--- src/rtl/qdec_cabac_package.sv ---
// Shared CABAC decoder types and context indices for the QP sub-FSM.
package qdec_cabac_package;

  typedef enum logic [2:0] {
    StIdle,
    StDqpPrefix,
    StDqpEgPrefix,
    StDqpEgBits,
    StDqpSign,
    StCqpFlag,
    StCqpIdx,
    StEnding
  } t_state_qp;

  localparam int unsigned CTXIDX_CU_QP_DELTA_ABS          [0:1] = '{32, 33};
  localparam int unsigned CTXIDX_CU_CHROMA_QP_OFFSET_FLAG [0:0] = '{40};
  localparam int unsigned CTXIDX_CU_CHROMA_QP_OFFSET_IDX  [0:0] = '{41};

  function automatic logic is_dec_state(input t_state_qp s);
    return (s != StIdle) && (s != StEnding);
  endfunction

endpackage

--- src/rtl/qdec_eg0_acc.sv ---
// EG0 suffix accumulator: unary k counter, MSB-first suffix bits, overflow detect.
module qdec_eg0_acc #(
  parameter int unsigned KMax = 15,
  parameter int unsigned SufW = KMax + 1,
  parameter int unsigned KW   = $clog2(KMax + 1)
) (
  input  logic            clk,
  input  logic            rst,
  input  logic            clr_i,
  input  logic            pfx_vld_i,
  input  logic            bits_vld_i,
  input  logic            bin_i,
  output logic [KW-1:0]   k_o,
  output logic [SufW-1:0] suffix_o,
  output logic            ovf_o,
  output logic            last_bit_o
);

  logic [KW-1:0]   k_q, k_d;
  logic [SufW-1:0] suf_q, suf_d;

  // In the bits phase k doubles as the count of bits still to read.
  always_comb begin
    k_d   = k_q;
    suf_d = suf_q;
    if (clr_i) begin
      k_d   = '0;
      suf_d = '0;
    end else if (pfx_vld_i && bin_i) begin
      suf_d = suf_q + (SufW'(1) << k_q);
      k_d   = k_q + KW'(1);
    end else if (bits_vld_i) begin
      if (bin_i) suf_d = suf_q + (SufW'(1) << (k_q - KW'(1)));
      k_d = k_q - KW'(1);
    end
  end

  always_ff @(posedge clk) begin
    if (rst) begin
      k_q   <= '0;
      suf_q <= '0;
    end else begin
      k_q   <= k_d;
      suf_q <= suf_d;
    end
  end

  assign k_o        = k_q;
  assign suffix_o   = suf_q;
  assign ovf_o      = pfx_vld_i && bin_i && (k_q == KW'(KMax - 1));
  assign last_bit_o = (k_q == KW'(1));

endmodule

--- src/rtl/qdec_qp_fsm.sv ---
// CABAC sub-FSM decoding cu_qp_delta_abs/sign and the chroma QP offset flag/index.
module qdec_qp_fsm
  import qdec_cabac_package::*;
#(
  parameter int unsigned CTX_ADDR_W     = 10,
  parameter int unsigned DQP_PREFIX_MAX = 5,
  parameter int unsigned EG_K_MAX       = 15,
  parameter int unsigned DQP_W          = 16,
  parameter int unsigned CQP_IDX_W      = 3
) (
  input  logic                  clk,
  input  logic                  rst,
  input  logic                  qp_start,
  input  logic                  cu_qp_delta_enabled_flag,
  input  logic                  cu_chroma_qp_offset_enabled_flag,
  input  logic [CQP_IDX_W-1:0]  chroma_qp_offset_list_len_minus1,
  output logic [CTX_ADDR_W-1:0] ctx_qp_addr,
  output logic                  EPMode_qp,
  output logic                  dec_run_qp,
  input  logic                  dec_rdy,
  input  logic                  ruiBin,
  input  logic                  ruiBin_vld,
  output logic [DQP_W-1:0]      cu_qp_delta_val,
  output logic                  cu_chroma_qp_offset_flag,
  output logic [CQP_IDX_W-1:0]  cu_chroma_qp_offset_idx,
  output logic                  qp_err,
  output logic                  qp_done_intr
);

  localparam int unsigned PW   = $clog2(DQP_PREFIX_MAX + 1);
  localparam int unsigned SufW = EG_K_MAX + 1;
  localparam int unsigned KW   = $clog2(EG_K_MAX + 1);

  t_state_qp state_q, state_d;
  logic                  pend_q, pend_d;
  logic                  run_q, run_d;
  logic                  ep_q, ep_d;
  logic [CTX_ADDR_W-1:0] addr_q, addr_d;
  logic [PW-1:0]         prefix_q, prefix_d;
  logic [CQP_IDX_W-1:0]  idx_q, idx_d;
  logic [CQP_IDX_W-1:0]  len_q, len_d;
  logic                  en_cqp_q, en_cqp_d;
  logic [DQP_W-1:0]      dqp_q, dqp_d;
  logic                  flag_q, flag_d;
  logic                  err_q, err_d;
  logic                  done_q, done_d;

  logic                  bin_take;
  logic                  eg_clr, eg_pfx_vld, eg_bits_vld, eg_ovf, eg_last;
  logic [KW-1:0]         eg_k;
  logic [SufW-1:0]       eg_suffix;
  logic [PW-1:0]         prefix_inc;
  logic [CQP_IDX_W-1:0]  idx_inc;
  logic [DQP_W-1:0]      dqp_abs;
  t_state_qp             chroma_next;

  assign bin_take    = pend_q && ruiBin_vld;
  assign eg_pfx_vld  = bin_take && (state_q == StDqpEgPrefix);
  assign eg_bits_vld = bin_take && (state_q == StDqpEgBits);
  assign eg_clr      = (state_q == StIdle) && qp_start;
  assign prefix_inc  = prefix_q + PW'(1);
  assign idx_inc     = idx_q + CQP_IDX_W'(1);
  assign dqp_abs     = DQP_W'(prefix_q) + DQP_W'(eg_suffix);
  assign chroma_next = en_cqp_q ? StCqpFlag : StEnding;

  qdec_eg0_acc #(
    .KMax (EG_K_MAX),
    .SufW (SufW),
    .KW   (KW)
  ) u_eg0_acc (
    .clk        (clk),
    .rst        (rst),
    .clr_i      (eg_clr),
    .pfx_vld_i  (eg_pfx_vld),
    .bits_vld_i (eg_bits_vld),
    .bin_i      (ruiBin),
    .k_o        (eg_k),
    .suffix_o   (eg_suffix),
    .ovf_o      (eg_ovf),
    .last_bit_o (eg_last)
  );

  always_comb begin
    state_d  = state_q;
    pend_d   = pend_q;
    run_d    = 1'b0;
    ep_d     = ep_q;
    addr_d   = addr_q;
    prefix_d = prefix_q;
    idx_d    = idx_q;
    len_d    = len_q;
    en_cqp_d = en_cqp_q;
    dqp_d    = dqp_q;
    flag_d   = flag_q;
    err_d    = err_q;
    done_d   = 1'b0;

    case (state_q)
      StIdle: begin
        if (qp_start) begin
          dqp_d    = '0;
          flag_d   = 1'b0;
          idx_d    = '0;
          err_d    = 1'b0;
          prefix_d = '0;
          en_cqp_d = cu_chroma_qp_offset_enabled_flag;
          len_d    = chroma_qp_offset_list_len_minus1;
          if (cu_qp_delta_enabled_flag)              state_d = StDqpPrefix;
          else if (cu_chroma_qp_offset_enabled_flag) state_d = StCqpFlag;
          else                                       state_d = StEnding;
        end
      end
      StDqpPrefix: begin
        if (bin_take) begin
          if (ruiBin) begin
            prefix_d = prefix_inc;
            if (prefix_inc == PW'(DQP_PREFIX_MAX)) state_d = StDqpEgPrefix;
          end else begin
            state_d = (prefix_q == '0) ? chroma_next : StDqpSign;
          end
        end
      end
      StDqpEgPrefix: begin
        if (bin_take) begin
          if (ruiBin) begin
            if (eg_ovf) begin
              err_d   = 1'b1;
              state_d = StEnding;
            end
          end else begin
            state_d = (eg_k == '0) ? StDqpSign : StDqpEgBits;
          end
        end
      end
      StDqpEgBits: begin
        if (bin_take && eg_last) state_d = StDqpSign;
      end
      StDqpSign: begin
        if (bin_take) begin
          dqp_d   = ruiBin ? (DQP_W'(0) - dqp_abs) : dqp_abs;
          state_d = chroma_next;
        end
      end
      StCqpFlag: begin
        if (bin_take) begin
          flag_d  = ruiBin;
          idx_d   = '0;
          state_d = (ruiBin && (len_q != '0)) ? StCqpIdx : StEnding;
        end
      end
      StCqpIdx: begin
        if (bin_take) begin
          if (ruiBin) begin
            idx_d = idx_inc;
            if (idx_inc == len_q) state_d = StEnding;
          end else begin
            state_d = StEnding;
          end
        end
      end
      StEnding: begin
        done_d  = 1'b1;
        state_d = StIdle;
      end
      default: state_d = StIdle;
    endcase

    if (bin_take) pend_d = 1'b0;

    // Issue only when idle on the bin bus; a request can never overlap a consume.
    if (is_dec_state(state_q) && !pend_q && dec_rdy) begin
      run_d  = 1'b1;
      pend_d = 1'b1;
      case (state_q)
        StDqpPrefix: begin
          ep_d   = 1'b0;
          addr_d = (prefix_q == '0) ? CTX_ADDR_W'(CTXIDX_CU_QP_DELTA_ABS[0])
                                    : CTX_ADDR_W'(CTXIDX_CU_QP_DELTA_ABS[1]);
        end
        StCqpFlag: begin
          ep_d   = 1'b0;
          addr_d = CTX_ADDR_W'(CTXIDX_CU_CHROMA_QP_OFFSET_FLAG[0]);
        end
        StCqpIdx: begin
          ep_d   = 1'b0;
          addr_d = CTX_ADDR_W'(CTXIDX_CU_CHROMA_QP_OFFSET_IDX[0]);
        end
        default: begin
          ep_d   = 1'b1;
          addr_d = '0;
        end
      endcase
    end
  end

  always_ff @(posedge clk) begin
    if (rst) begin
      state_q  <= StIdle;
      pend_q   <= 1'b0;
      run_q    <= 1'b0;
      ep_q     <= 1'b0;
      addr_q   <= '0;
      prefix_q <= '0;
      idx_q    <= '0;
      len_q    <= '0;
      en_cqp_q <= 1'b0;
      dqp_q    <= '0;
      flag_q   <= 1'b0;
      err_q    <= 1'b0;
      done_q   <= 1'b0;
    end else begin
      state_q  <= state_d;
      pend_q   <= pend_d;
      run_q    <= run_d;
      ep_q     <= ep_d;
      addr_q   <= addr_d;
      prefix_q <= prefix_d;
      idx_q    <= idx_d;
      len_q    <= len_d;
      en_cqp_q <= en_cqp_d;
      dqp_q    <= dqp_d;
      flag_q   <= flag_d;
      err_q    <= err_d;
      done_q   <= done_d;
    end
  end

  assign ctx_qp_addr              = addr_q;
  assign EPMode_qp                = ep_q;
  assign dec_run_qp               = run_q;
  assign cu_qp_delta_val          = dqp_q;
  assign cu_chroma_qp_offset_flag = flag_q;
  assign cu_chroma_qp_offset_idx  = idx_q;
  assign qp_err                   = err_q;
  assign qp_done_intr             = done_q;

endmodule

--- config.mk ---
export PLATFORM = ihp-sg13g2
export DESIGN_NAME = qdec_qp_fsm
export DESIGN_NICKNAME = d
export VERILOG_FILES = /design/src/rtl/qdec_cabac_package.sv /design/src/rtl/qdec_eg0_acc.sv /design/src/rtl/qdec_qp_fsm.sv
export SDC_FILE = /design/constraint.sdc
export NUM_CORES = 1
export LEC_CHECK = 0
export ABC_AREA = 0
export BUFFER_PORTS_ARGS = -buffer_cell sg13g2_buf_2
export CORE_UTILIZATION = 50
export DETAILED_ROUTE_END_ITERATION = 8
export GPL_ROUTABILITY_DRIVEN = 0
export PLACE_DENSITY = 0.75
export SKIP_CTS_REPAIR_TIMING = 1
export SYNTH_ARGS = -nofsm -noshare
export SYNTH_HDL_FRONTEND = slang
export SYNTH_SLANG_ARGS = --single-unit
export TNS_END_PERCENT = 20
--- constraint.sdc ---
create_clock -name clk -period 4 [get_ports clk]
set_input_delay 0 -clock clk [delete_from_list [all_inputs] [get_ports clk]]
set_output_delay 0 -clock clk [all_outputs]
set_load 0.02 [all_outputs]
==> impl_metrics.sql, run 1 <==
INSERT INTO impl_metrics (metric_group, metric, value, unit) VALUES
('outcome', 'run_status', 'finished with violations', ''),
('outcome', 'violations', 'max-fanout violations', ''),
('die', 'die_area', '26000', 'um2'),
('timing', 'final.period_utilization', '58.6', '%'),
('synth', 'yosysWarnings', '1', ''),
('synth', 'yosysUniqueCellTypes', '34', ''),
('clocking', 'cts.htree.levels', '4', ''),
('final_layout', 'multi_input_area', '4490', 'um2'),
('route', 'vias', '4464', ''),
('die', 'core-area', '15700', 'um2'),
('clocking', 'clock_latency_late_sink', '0.33', 'ns'),
('die', 'i_o_pin_cnt', '45', ''),
('grt', 'gr-total-overflow', '0', ''),
('setup_path', 'critical-path-slowest-cell', 'a221oi_1', ''),
('synth', 'synthesis.area', '7990', 'um2'),
('final_layout', 'final_layout_size_suffix_gt1_share', '8.11', '%'),
('worst_hold_path', 'worst_hold_path_type', 'input port to flip-flop', ''),
('grt', 'grt_first_pass_wirelength', '27000', 'um'),
('final_layout', 'final_design_area_no_fill', '9090', 'um2'),
('final_layout', 'area_growth_from_synthesis_to_layout', '13.8', '%'),
('placement', 'dp.final_hpwl', '13000', 'um'),
('die', 'chip_height', '161', 'um'),
('setup_path', 'worstPathArrival', '2.54', 'ns'),
('setup_path', 'cp_cell_sequence', 'a22oi_1, o21ai_1, nand2_1, a221oi_1, o21ai_1, o21ai_1, mux2_1, xnor2_1, o21ai_1', ''),
('placement', 'post_dp_cell_area', '8530', 'um2'),
('die', 'chipWidth', '161', 'um'),
('setup_path', 'timing.setup.critical_path_class', 'flip-flop to flip-flop', ''),
('grt', 'globalRoutemetal4Util', '0.314', '%'),
('grt', 'grt_start_max_net_pins', '17', ''),
('final_layout', 'final_nets', '722', ''),
('timing', 'rsz0062_at_grt', 'no', ''),
('setup_path', 'critPathMaxStageDelay', '0.40', 'ns'),
('synth', 'synth.ff_latch_count', '58', ''),
('final_layout', 'fillers', '889', ''),
('pwr', 'p_total', '0.00171', 'W'),
('die', 'tap_cells', '0', ''),
('route', 'wl_per_cell', '23.3', 'um'),
('pwr', 'power.density_cell_area', '188', 'nW/um2'),
('grt', 'grtUsageTotal', '8.89', '%'),
('synth', 'synth_cells', '614', ''),
('flow_run', 'drv.max_cap_violation_count', '0', ''),
('synth', 'top_cell_type_s_share_of_synthesized_area', '35.6', '%'),
('synth', 'postSynthAreaPerCell', '13.0', 'um2'),
('clocking', 'clock_path_buffers', '2', ''),
('die', 'initial_core_util', '50.9', '%'),
('clocking', 'tritoncts_clock_tree', 'done', ''),
('clocking', 'clk_transition_reported_paths', '0.03', 'ns'),
('timing', 'setup_viol', '0', ''),
('route', 'drt_pass1_iterations', '5', ''),
('final_layout', 'seq_area', '2840', 'um2'),
('final_layout', 'n_antenna_cell', '0', ''),
('setup_path', 'critical_path_required', '4.20', 'ns'),
('route', 'post-route-drc-count', '0', ''),
('pwr', 'max-vdd-ir-drop', '0.00314', 'V'),
('timing', 'worst_pin_slew', '0.424', 'ns'),
('placement', 'port-buffer-count', '37', ''),
('route', 'route.antenna.remaining_nets', '0', ''),
('placement', 'preCtsSetupSlack', '1.72', 'ns'),
('timing', 'fanout_violations', '1', ''),
('synth', 'yosysSeqAreaShare', '35.6', '%'),
('grt', 'number_of_antenna_violations_at_the_first_check_in_global_routing', '0', ''),
('route', 'dr.first_iter.drc_count', '237', ''),
('grt', 'grt.metal2_usage', '22.3', '%'),
('synth', 'synthMostInstantiatedCell', 'nor2_1', ''),
('synth', 'dominantRegCellSynth', 'dfrbpq_1', ''),
('final_layout', 'post-route-util', '57.9', '%'),
('grt', 'grtUsagemetal3', '14.0', '%'),
('timing', 'max_clock_freq', '427', 'MHz'),
('timing', 'final.setup.tns', '0', 'ns'),
('synth', 'ys_top_cells_by_count', '76 x nor2_1, 65 x nand2_1, 60 x o21ai_1', ''),
('clocking', 'cts.sinks', '58', '');
cell type report:
class | instances | share of cell area, %
Tie cell | 65 | 5.19
Multi-Input combinational cell | 463 | 49.4
Inverter | 25 | 1.50
Timing Repair Buffer | 81 | 8.01
Sequential cell | 58 | 31.3
Clock buffer | 17 | 4.31
Clock inverter | 6 | 0.359
worst paths after layout:
check / startpoint / end / slack (ns) / depth (start not counted)
worst max-delay path: u_eg0_acc.suffix_o[0] / cu_qp_delta_val[12] / 1.66 / 9
worst min-delay path: qp_start / cu_chroma_qp_offset_idx[1] / 0.05 / 5
worst min register to register: cu_qp_delta_val[15] / cu_qp_delta_val[15] / 0.28 / 2
worst max register to register: u_eg0_acc.suffix_o[0] / cu_qp_delta_val[12] / 1.66 / 9
report_power, final:
part	internal, W	switching, W
Sequential	0.000844	0.0000222
Clock	0.000305	0.000183
Combinational	0.000117	0.000236
worst max-delay path: cells and delay by family, from the launching register on:
kind / cells / cell delay [ns]
flip-flops: 1 / 0.27
AO/OA/AOI/OAI: 6 / 1.45
AND/OR/NAND/NOR: 1 / 0.19
XOR/XNOR: 1 / 0.10
multiplexers: 1 / 0.21
placed cells by master (no fill, tap or decap), types with 3 or more instances in the layout:
master	netlist	final
nor2_1	76	76
nand2_1	65	65
o21ai_1	60	60
dfrbpq_1	58	58
tiehi	1	58
a21oi_1	50	50
buf_2	8	37
buf_1	56	36
inv_1	25	31
xnor2_1	28	28
and2_1	24	24
a22oi_1	23	23
nor3_1	23	23
buf_8	0	16
nand3_1	15	15
a221oi_1	14	14
nor2b_1	13	13
nand2b_1	11	11
xor2_1	10	10
mux2_1	8	8
dlygate4sd3_1	0	8
nand4_1	7	7
tielo	1	7
or3_1	6	6
nand3b_1	6	6
or2_1	5	5
a21o_1	5	5
and4_1	3	3
or4_1	3	3
routing by layer:
metal	wire length (um)	up-vias
Metal5	65	-
Metal4	962	10
Metal3	7410	214
Metal2	8240	1988
Metal1	-	2252
registers in the layout, indices dropped and copies added, names as in the netlist:
signal,flops
EPMode_qp,1
len_q,3
cu_chroma_qp_offset_idx,3
dec_run_qp,1
prefix_q,3
state_q,3
en_cqp_q,1
ctx_qp_addr,3
cu_qp_delta_val,16
qp_done_intr,1
qp_err,1
u_eg0_acc.suffix_o,16
u_eg0_acc.k_o,4
pend_q,1
cu_chroma_qp_offset_flag,1
cell families after synthesis:
family,count (synthesis),share of synthesized area (%)
other,2,0.182
muxes,8,1.82
AOI/OAI and AO/OA,152,19.0
buffers and inverters,91,8.07
and+or+nand+nor,265,28.5
DFF,58,35.6
xor gates and xnor gates,38,6.91
per-stage QoR:
stage,std cells,hold slack [ns]
5_1_grt,715,0.0433
3_3_place_gp,684,0.158
2_1_floorplan,677,0.106
3_5_place_dp,684,0.160
6_report,715,0.0503
4_1_cts,707,-0.200
Note: power is estimated with default switching activity, not from simulation.
==> run 2, diff against run 1 <==
--- a/config.mk
+++ b/config.mk
@@ -10,7 +10,7 @@
 export CORE_UTILIZATION = 50
 export DETAILED_ROUTE_END_ITERATION = 8
 export GPL_ROUTABILITY_DRIVEN = 0
-export PLACE_DENSITY = 0.75
+export PLACE_DENSITY = 0.77
 export SKIP_CTS_REPAIR_TIMING = 1
 export SYNTH_ARGS = -nofsm -noshare
 export SYNTH_HDL_FRONTEND = slang
==> constraint.sdc (replaced) <==
create_clock -name clk -period 2 [get_ports clk]
set_input_delay 0 -clock clk [delete_from_list [all_inputs] [get_ports clk]]
set_output_delay 0 -clock clk [all_outputs]
set_load 0.02 [all_outputs]
==> impl_metrics.sql, run 2 (synthesized netlist as in run 1, its figures left out) <==
INSERT INTO impl_metrics (metric_group, metric, value, unit) VALUES
('final_layout', 'seq_area', '2840', 'um2'),
('route', 'wl_metal3', '7560', 'um'),
('placement', 'port-buffer-count', '37', ''),
('die', 'chipWidth', '161', 'um'),
('clocking', 'clock_latency_late_sink', '0.33', 'ns'),
('timing', 'finalCriticalPeriod', '1.90', 'ns'),
('clocking', 'clk_transition_reported_paths', '0.03', 'ns'),
('route', 'wl_per_cell', '23.2', 'um'),
('route', 'detail_route.vias_per_cell', '6.18', ''),
('setup_path', 'rr_worst_depth', '10', ''),
('pwr', 'sequentialPowerShare', '50.4', '%'),
('setup_path', 'worstPathArrival', '2.11', 'ns'),
('pwr', 'power.density_cell_area', '366', 'nW/um2'),
('grt', 'grtUsageTotal', '8.98', '%'),
('route', 'routed_wl', '17300', 'um'),
('setup_path', 'cp-end-kind', 'flip-flop', ''),
('worst_hold_path', 'worst_hold_path_type', 'input port to flip-flop', ''),
('setup_path', 'timing.reg2reg.setup_slack', '0.10', 'ns'),
('route', 'dr.first_iter.drc_count', '302', ''),
('setup_path', 'critPathMaxStageDelay', '0.22', 'ns'),
('outcome', 'violations', 'max-fanout violations', ''),
('setup_path', 'cp_cell_sequence', 'nand2b_2, nor3_2, mux2_1, a221oi_1, a221oi_1, nor4_2, o21ai_1, buf_2, o21ai_1, mux2_1', ''),
('worst_hold_path', 'min-delay-start', 'ruiBin', ''),
('final_layout', 'post-route-util', '59.6', '%'),
('route', 'drt_pass1_iterations', '4', ''),
('pwr', 'intPower', '0.00254', 'W'),
('die', 'i_o_pin_cnt', '45', ''),
('route', 'vias', '4619', ''),
('clocking', 'cts.sinks', '58', ''),
('clocking', 'tritoncts_clock_tree', 'done', ''),
('flow_run', 'drv.max_cap_violation_count', '0', ''),
('grt', 'number_of_antenna_violations_at_the_first_check_in_global_routing', '0', ''),
('final_layout', 'area_growth_from_synthesis_to_layout', '17.0', '%'),
('die', 'core-area', '15700', 'um2'),
('timing', 'worst_pin_slew', '0.402', 'ns'),
('timing', 'final.setup.tns', '0', 'ns'),
('clocking', 'clock_path_buffers', '2', ''),
('timing', 'rsz0062_at_grt', 'yes', ''),
('route', 'route.antenna.remaining_nets', '0', ''),
('clocking', 'cts.htree.levels', '4', ''),
('timing', 'setup_viol', '0', ''),
('outcome', 'run_status', 'finished with violations', ''),
('clocking', 'cts.root.buffer_cell', 'buf_4', ''),
('final_layout', 'n_antenna_cell', '0', ''),
('worst_hold_path', 'hold_path_depth', '5', ''),
('final_layout', 'fillers', '876', ''),
('pwr', 'leakagePower', '434', 'nW'),
('setup_path', 'critical_path_required', '2.22', 'ns'),
('die', 'tap_cells', '0', ''),
('grt', 'number_of_global_route_vias_before_repair', '4372', ''),
('pwr', 'clockPowerShare', '28.1', '%'),
('timing', 'fanout_violations', '1', ''),
('pwr', 'p_comb_share', '21.4', '%'),
('final_layout', 'multi_input_area', '4500', 'um2'),
('final_layout', 'final_layout_size_suffix_gt1_share', '9.37', '%'),
('grt', 'grt_first_pass_wirelength', '27300', 'um'),
('route', 'routedLengthmetal2', '8820', 'um'),
('setup_path', 'start_kind', 'flip-flop', ''),
('timing', 'timing.max_slew.rel_slack', '84.0', '%'),
('timing', 'slew_violations', '0', ''),
('die', 'rows', '33', ''),
('pwr', 'net-switching-power', '0.000878', 'W'),
('grt', 'gr-total-overflow', '0', ''),
('route', 'metal4_length', '939', 'um'),
('worst_hold_path', 'worstHoldEndpoint', 'cu_qp_delta_val[2]', ''),
('setup_path', 'critical-path-slowest-cell', 'a221oi_1', ''),
('setup_path', 'reg2reg_from', 'state_q[2]', ''),
('die', 'die_area', '26000', 'um2'),
('pwr', 'sw_frac_of_total', '25.6', '%'),
('setup_path', 'worst_r2r_endpoint', 'u_eg0_acc.suffix_o[14]', ''),
('final_layout', 'layout.cells.most_common', 'nor2_1', ''),
('grt', 'grt_start_max_net_pins', '17', ''),
('placement', 'dp.final_hpwl', '13700', 'um'),
('timing', 'max_clock_freq', '528', 'MHz'),
('final_layout', 'most_frequent_cells_in_the_layout', '75 x nor2_1, 65 x nand2_1, 62 x buf_1', ''),
('timing', 'final-hold-violation-count', '0', ''),
('clocking', 'tritoncts.num_buffers', '17', ''),
('pwr', 'max-vdd-ir-drop', '0.00885', 'V'),
('timing', 'final.period_utilization', '94.8', '%'),
('timing', 'fin_skew', '0.00344', 'ns'),
('route', 'post-route-drc-count', '0', ''),
('route', 'route.top_layer_used', 'Metal4', ''),
('setup_path', 'critical_path_peak_fanout', '6', ''),
('final_layout', 'final_nets', '754', ''),
('setup_path', 'timing.setup.critical_path_class', 'flip-flop to flip-flop', ''),
('die', 'chip_height', '161', 'um'),
('die', 'initial_core_util', '50.9', '%');
==> run 2: worst max-delay path by stage <==
stage          slack (ns)                      to        start  depth (start not counted)
4_1_cts              0.02     cu_qp_delta_val[14]  prefix_q[1]                         10
6_report             0.10  u_eg0_acc.suffix_o[14]   state_q[2]                         10
5_1_grt             -0.02     cu_qp_delta_val[14]  prefix_q[0]                         11
2_1_floorplan        0.13  u_eg0_acc.suffix_o[15]   state_q[2]                         11
3_3_place_gp          0.1     cu_qp_delta_val[14]  prefix_q[1]                         10
3_5_place_dp         0.03     cu_qp_delta_val[14]  prefix_q[1]                         10
==> run 2: area by class of cell <==
class	instances	area share [%]
inverters	25	1.46
clock inverters	6	0.350
multi-input cells	463	48.1
flip-flops and latches	58	30.5
tie cells	65	5.05
clock buffers	17	4.19
repair buffers	113	10.4
==> run 2: layer usage <==
| metal | vias to the layer above | global-route usage (%) |
|---|---|---|
| Metal5 | - | 0 |
| Metal4 | 0 | 0 |
| Metal3 | 230 | 14.2 |
| Metal2 | 2076 | 22.7 |
| Metal1 | 2313 | - |
==> run 2: metrics by stage <==
stage | instance area, um2 | worst slack, ns | cells | hold slack, ns | power, W
after floorplan | 8440 | 0.128 | 677 | 0.106 | 0.00226
after CTS | 9130 | 0.0165 | 730 | -0.168 | 0.00341
after global placement | 8710 | 0.0966 | 707 | 0.175 | 0.00241
after global routing | 9340 | -0.0181 | 747 | 0.0205 | 0.00357
after detailed placement | 8710 | 0.0338 | 707 | 0.184 | 0.00244
final | 9340 | 0.104 | 747 | 0.0212 | 0.00342
==> run 2: critical path, delay by kind of cell (launching register included) <==
kind	cells	cell delay (ns)
flops	1	0.18
buf+inv	1	0.11
mux	2	0.38
compound gates	4	0.62
simple gates	3	0.49
==> run 2: power groups by stage <==
stage / combinational [W] / clock, W / sequential (W)
2_1_floorplan: 0.000515 / 0 / 0.00174
3_3_place_gp: 0.000672 / 0 / 0.00174
3_5_place_dp: 0.000702 / 0 / 0.00174
4_1_cts: 0.000706 / 0.000980 / 0.00172
5_1_grt: 0.000801 / 0.00104 / 0.00173
6_report: 0.000733 / 0.000963 / 0.00173
==> run 3, diff against run 2 <==
--- a/config.mk
+++ b/config.mk
@@ -7,10 +7,12 @@
 export LEC_CHECK = 0
 export ABC_AREA = 0
 export BUFFER_PORTS_ARGS = -buffer_cell sg13g2_buf_2
+export CELL_PAD_IN_SITES_DETAIL_PLACEMENT = 1
+export CELL_PAD_IN_SITES_GLOBAL_PLACEMENT = 1
 export CORE_UTILIZATION = 50
 export DETAILED_ROUTE_END_ITERATION = 8
 export GPL_ROUTABILITY_DRIVEN = 0
-export PLACE_DENSITY = 0.77
+export PLACE_DENSITY = 0.92
 export SKIP_CTS_REPAIR_TIMING = 1
 export SYNTH_ARGS = -nofsm -noshare
 export SYNTH_HDL_FRONTEND = slang
==> constraint.sdc (replaced) <==
create_clock -name clk -period 2.3 [get_ports clk]
set_input_delay 0 -clock clk [delete_from_list [all_inputs] [get_ports clk]]
set_output_delay 0 -clock clk [all_outputs]
set_load 0.02 [all_outputs]
==> impl_metrics.sql, run 3 (synthesized netlist as in run 1, its figures left out) <==
INSERT INTO impl_metrics (metric_group, metric, value, unit) VALUES
('setup_path', 'timing.setup.critical_path_class', 'flip-flop to flip-flop', ''),
('clocking', 'tritoncts_clock_tree', 'done', ''),
('pwr', 'power.density_cell_area', '329', 'nW/um2'),
('setup_path', 'timing.critical_path.max_delay_family', 'compound AO/OA/AOI/OAI gates', ''),
('setup_path', 'reg2reg_from', 'u_eg0_acc.suffix_o[0]', ''),
('timing', 'setup_viol', '0', ''),
('route', 'drt_pass1_iterations', '4', ''),
('setup_path', 'critical_path_required', '2.50', 'ns'),
('setup_path', 'crit_buf_inv', '0', ''),
('die', 'rows', '33', ''),
('route', 'wl_per_cell', '27.5', 'um'),
('route', 'dr.first_iter.drc_count', '369', ''),
('route', 'detail_route.vias_per_cell', '6.55', ''),
('grt', 'number_of_global_route_vias_before_repair', '4559', ''),
('pwr', 'max-vdd-ir-drop', '0.00510', 'V'),
('final_layout', 'layout.cells.most_common', 'nor2_1', ''),
('grt', 'grt_start_max_net_pins', '17', ''),
('setup_path', 'timing.critical_path.depth', '9', ''),
('timing', 'fanout_violations', '1', ''),
('timing', 'fin_skew', '0.00413', 'ns'),
('clocking', 'clock_latency_late_sink', '0.33', 'ns'),
('route', 'routed_wl', '19800', 'um'),
('clocking', 'clk_transition_reported_paths', '0.03', 'ns'),
('timing', 'finalCriticalPeriod', '2.16', 'ns'),
('timing', 'worst_pin_slew', '0.422', 'ns'),
('timing', 'hold_slack', '0.0151', 'ns'),
('placement', 'dp.final_hpwl', '15000', 'um'),
('outcome', 'violations', 'max-fanout violations', ''),
('die', 'chip_height', '161', 'um'),
('die', 'chipWidth', '161', 'um'),
('die', 'i_o_pin_cnt', '45', ''),
('grt', 'grtUsageTotal', '10.3', '%'),
('timing', 'final-hold-violation-count', '0', ''),
('setup_path', 'path_common_cell', 'o21ai_1', ''),
('grt', 'gr-total-overflow', '0', ''),
('timing', 'slew_violations', '0', ''),
('setup_path', 'cp-end-kind', 'flip-flop', ''),
('placement', 'port-buffer-count', '37', ''),
('timing', 'timing.max_slew.rel_slack', '83.2', '%'),
('setup_path', 'critical_path_peak_fanout', '8', ''),
('final_layout', 'final_layout_size_suffix_gt1_share', '8.32', '%'),
('timing', 'final.period_utilization', '93.7', '%'),
('final_layout', 'post-route-util', '58.2', '%'),
('setup_path', 'worst_setup_path_startpoint', 'u_eg0_acc.suffix_o[0]', ''),
('final_layout', 'area_growth_from_synthesis_to_layout', '14.3', '%'),
('setup_path', 'critical-path-slowest-cell', 'dfrbpq_1', ''),
('route', 'vias', '4721', ''),
('setup_path', 'worst_r2r_endpoint', 'cu_qp_delta_val[12]', ''),
('die', 'die_area', '26000', 'um2'),
('outcome', 'run_status', 'finished with violations', ''),
('route', 'route.antenna.remaining_nets', '0', ''),
('timing', 'max_clock_freq', '464', 'MHz'),
('clocking', 'cts.sinks', '58', ''),
('clocking', 'cts.htree.levels', '4', ''),
('worst_hold_path', 'worst_hold_path_type', 'input port to flip-flop', ''),
('final_layout', 'n_antenna_cell', '0', ''),
('clocking', 'tritoncts.num_buffers', '17', ''),
('timing', 'final.setup.tns', '0', 'ns'),
('setup_path', 'rr_worst_depth', '9', ''),
('grt', 'grt_first_pass_wirelength', '30800', 'um'),
('setup_path', 'start_kind', 'flip-flop', ''),
('route', 'post-route-drc-count', '0', ''),
('setup_path', 'timing.critical_path.to', 'cu_qp_delta_val[12]', ''),
('die', 'initial_core_util', '50.9', '%'),
('setup_path', 'timing.reg2reg.setup_slack', '0.14', 'ns'),
('clocking', 'clock_path_buffers', '2', ''),
('setup_path', 'worstPathArrival', '2.35', 'ns'),
('die', 'tap_cells', '0', ''),
('flow_run', 'drv.max_cap_violation_count', '0', ''),
('pwr', 'leakagePower', '357', 'nW'),
('die', 'core-area', '15700', 'um2'),
('grt', 'number_of_antenna_violations_at_the_first_check_in_global_routing', '0', ''),
('setup_path', 'critPathMaxStageDelay', '0.28', 'ns'),
('final_layout', 'final_nets', '728', ''),
('final_layout', 'most_frequent_cells_in_the_layout', '76 x nor2_1, 65 x nand2_1, 60 x o21ai_1', ''),
('setup_path', 'cp_cell_sequence', 'a22oi_1, o21ai_1, nand2_1, a221oi_1, o21ai_1, o21ai_1, mux2_1, xnor2_1, o21ai_1', ''),
('clocking', 'cts.root.buffer_cell', 'buf_4', '');
run 3: cell count changes in the layout (fill, tap and decap cells not counted), moves of 2 or more:
cell	before	now
buf_1	62	42
dfrbpq_2	2	0
dfrbpq_1	56	58
buf_2	43	38
run 3: through the flow:
| stage | cell area, um2 | instances | setup slack [ns] | power, W |
|---|---|---|---|---|
| 2_1_floorplan | 8440 | 677 | 0.428 | 0.00196 |
| 3_3_place_gp | 8570 | 689 | 0.328 | 0.00210 |
| 3_5_place_dp | 8570 | 689 | 0.162 | 0.00213 |
| 4_1_cts | 8990 | 712 | 0.104 | 0.00300 |
| 5_1_grt | 9130 | 721 | -0.00103 | 0.00315 |
| 6_report | 9130 | 721 | 0.145 | 0.00301 |
run 3: layer usage:
metal | up-vias | routed length [um] | global-route usage (%)
Metal4 | 2 | 1170 | 0.261
Metal5 | - | 27 | 0
Metal1 | 2272 | - | -
Metal3 | 209 | 7480 | 13.6
Metal2 | 2238 | 11100 | 29.1
run 3: where the power goes:
group	total [W]	switching (W)	internal (W)
logic	0.000653	0.000445	0.000208
registers	0.00150	0.0000321	0.00147
clock network	0.000854	0.000323	0.000531
run 3: tightest hold or removal path, delay by kind of cell:
kind                   cells  cell delay, ns
AND/OR/NAND/NOR            3            0.25
buffers and inverters      1            0.06
run 3: area by class of cell:
type,instances,area (um2)
clock buffer,17,392
multi-input combinational,463,4490
inverter,25,136
fill,1188,6560
timing repair buffer,87,764
tie,65,472
clock inverter,6,32.7
sequential,58,2840
run 3: worst min-delay path by stage:
stage | slack, ns | from | depth (start not counted) | endpoint
2_1_floorplan | 0.11 | cu_chroma_qp_offset_enabled_flag | 2 | en_cqp_q
3_3_place_gp | 0.16 | rst | 2 | cu_qp_delta_val[6]
3_5_place_dp | 0.17 | rst | 2 | cu_qp_delta_val[6]
4_1_cts | -0.17 | rst | 2 | cu_qp_delta_val[6]
5_1_grt | 0.02 | dec_rdy | 4 | ctx_qp_addr[0]
6_report | 0.02 | dec_rdy | 4 | ctx_qp_addr[0]
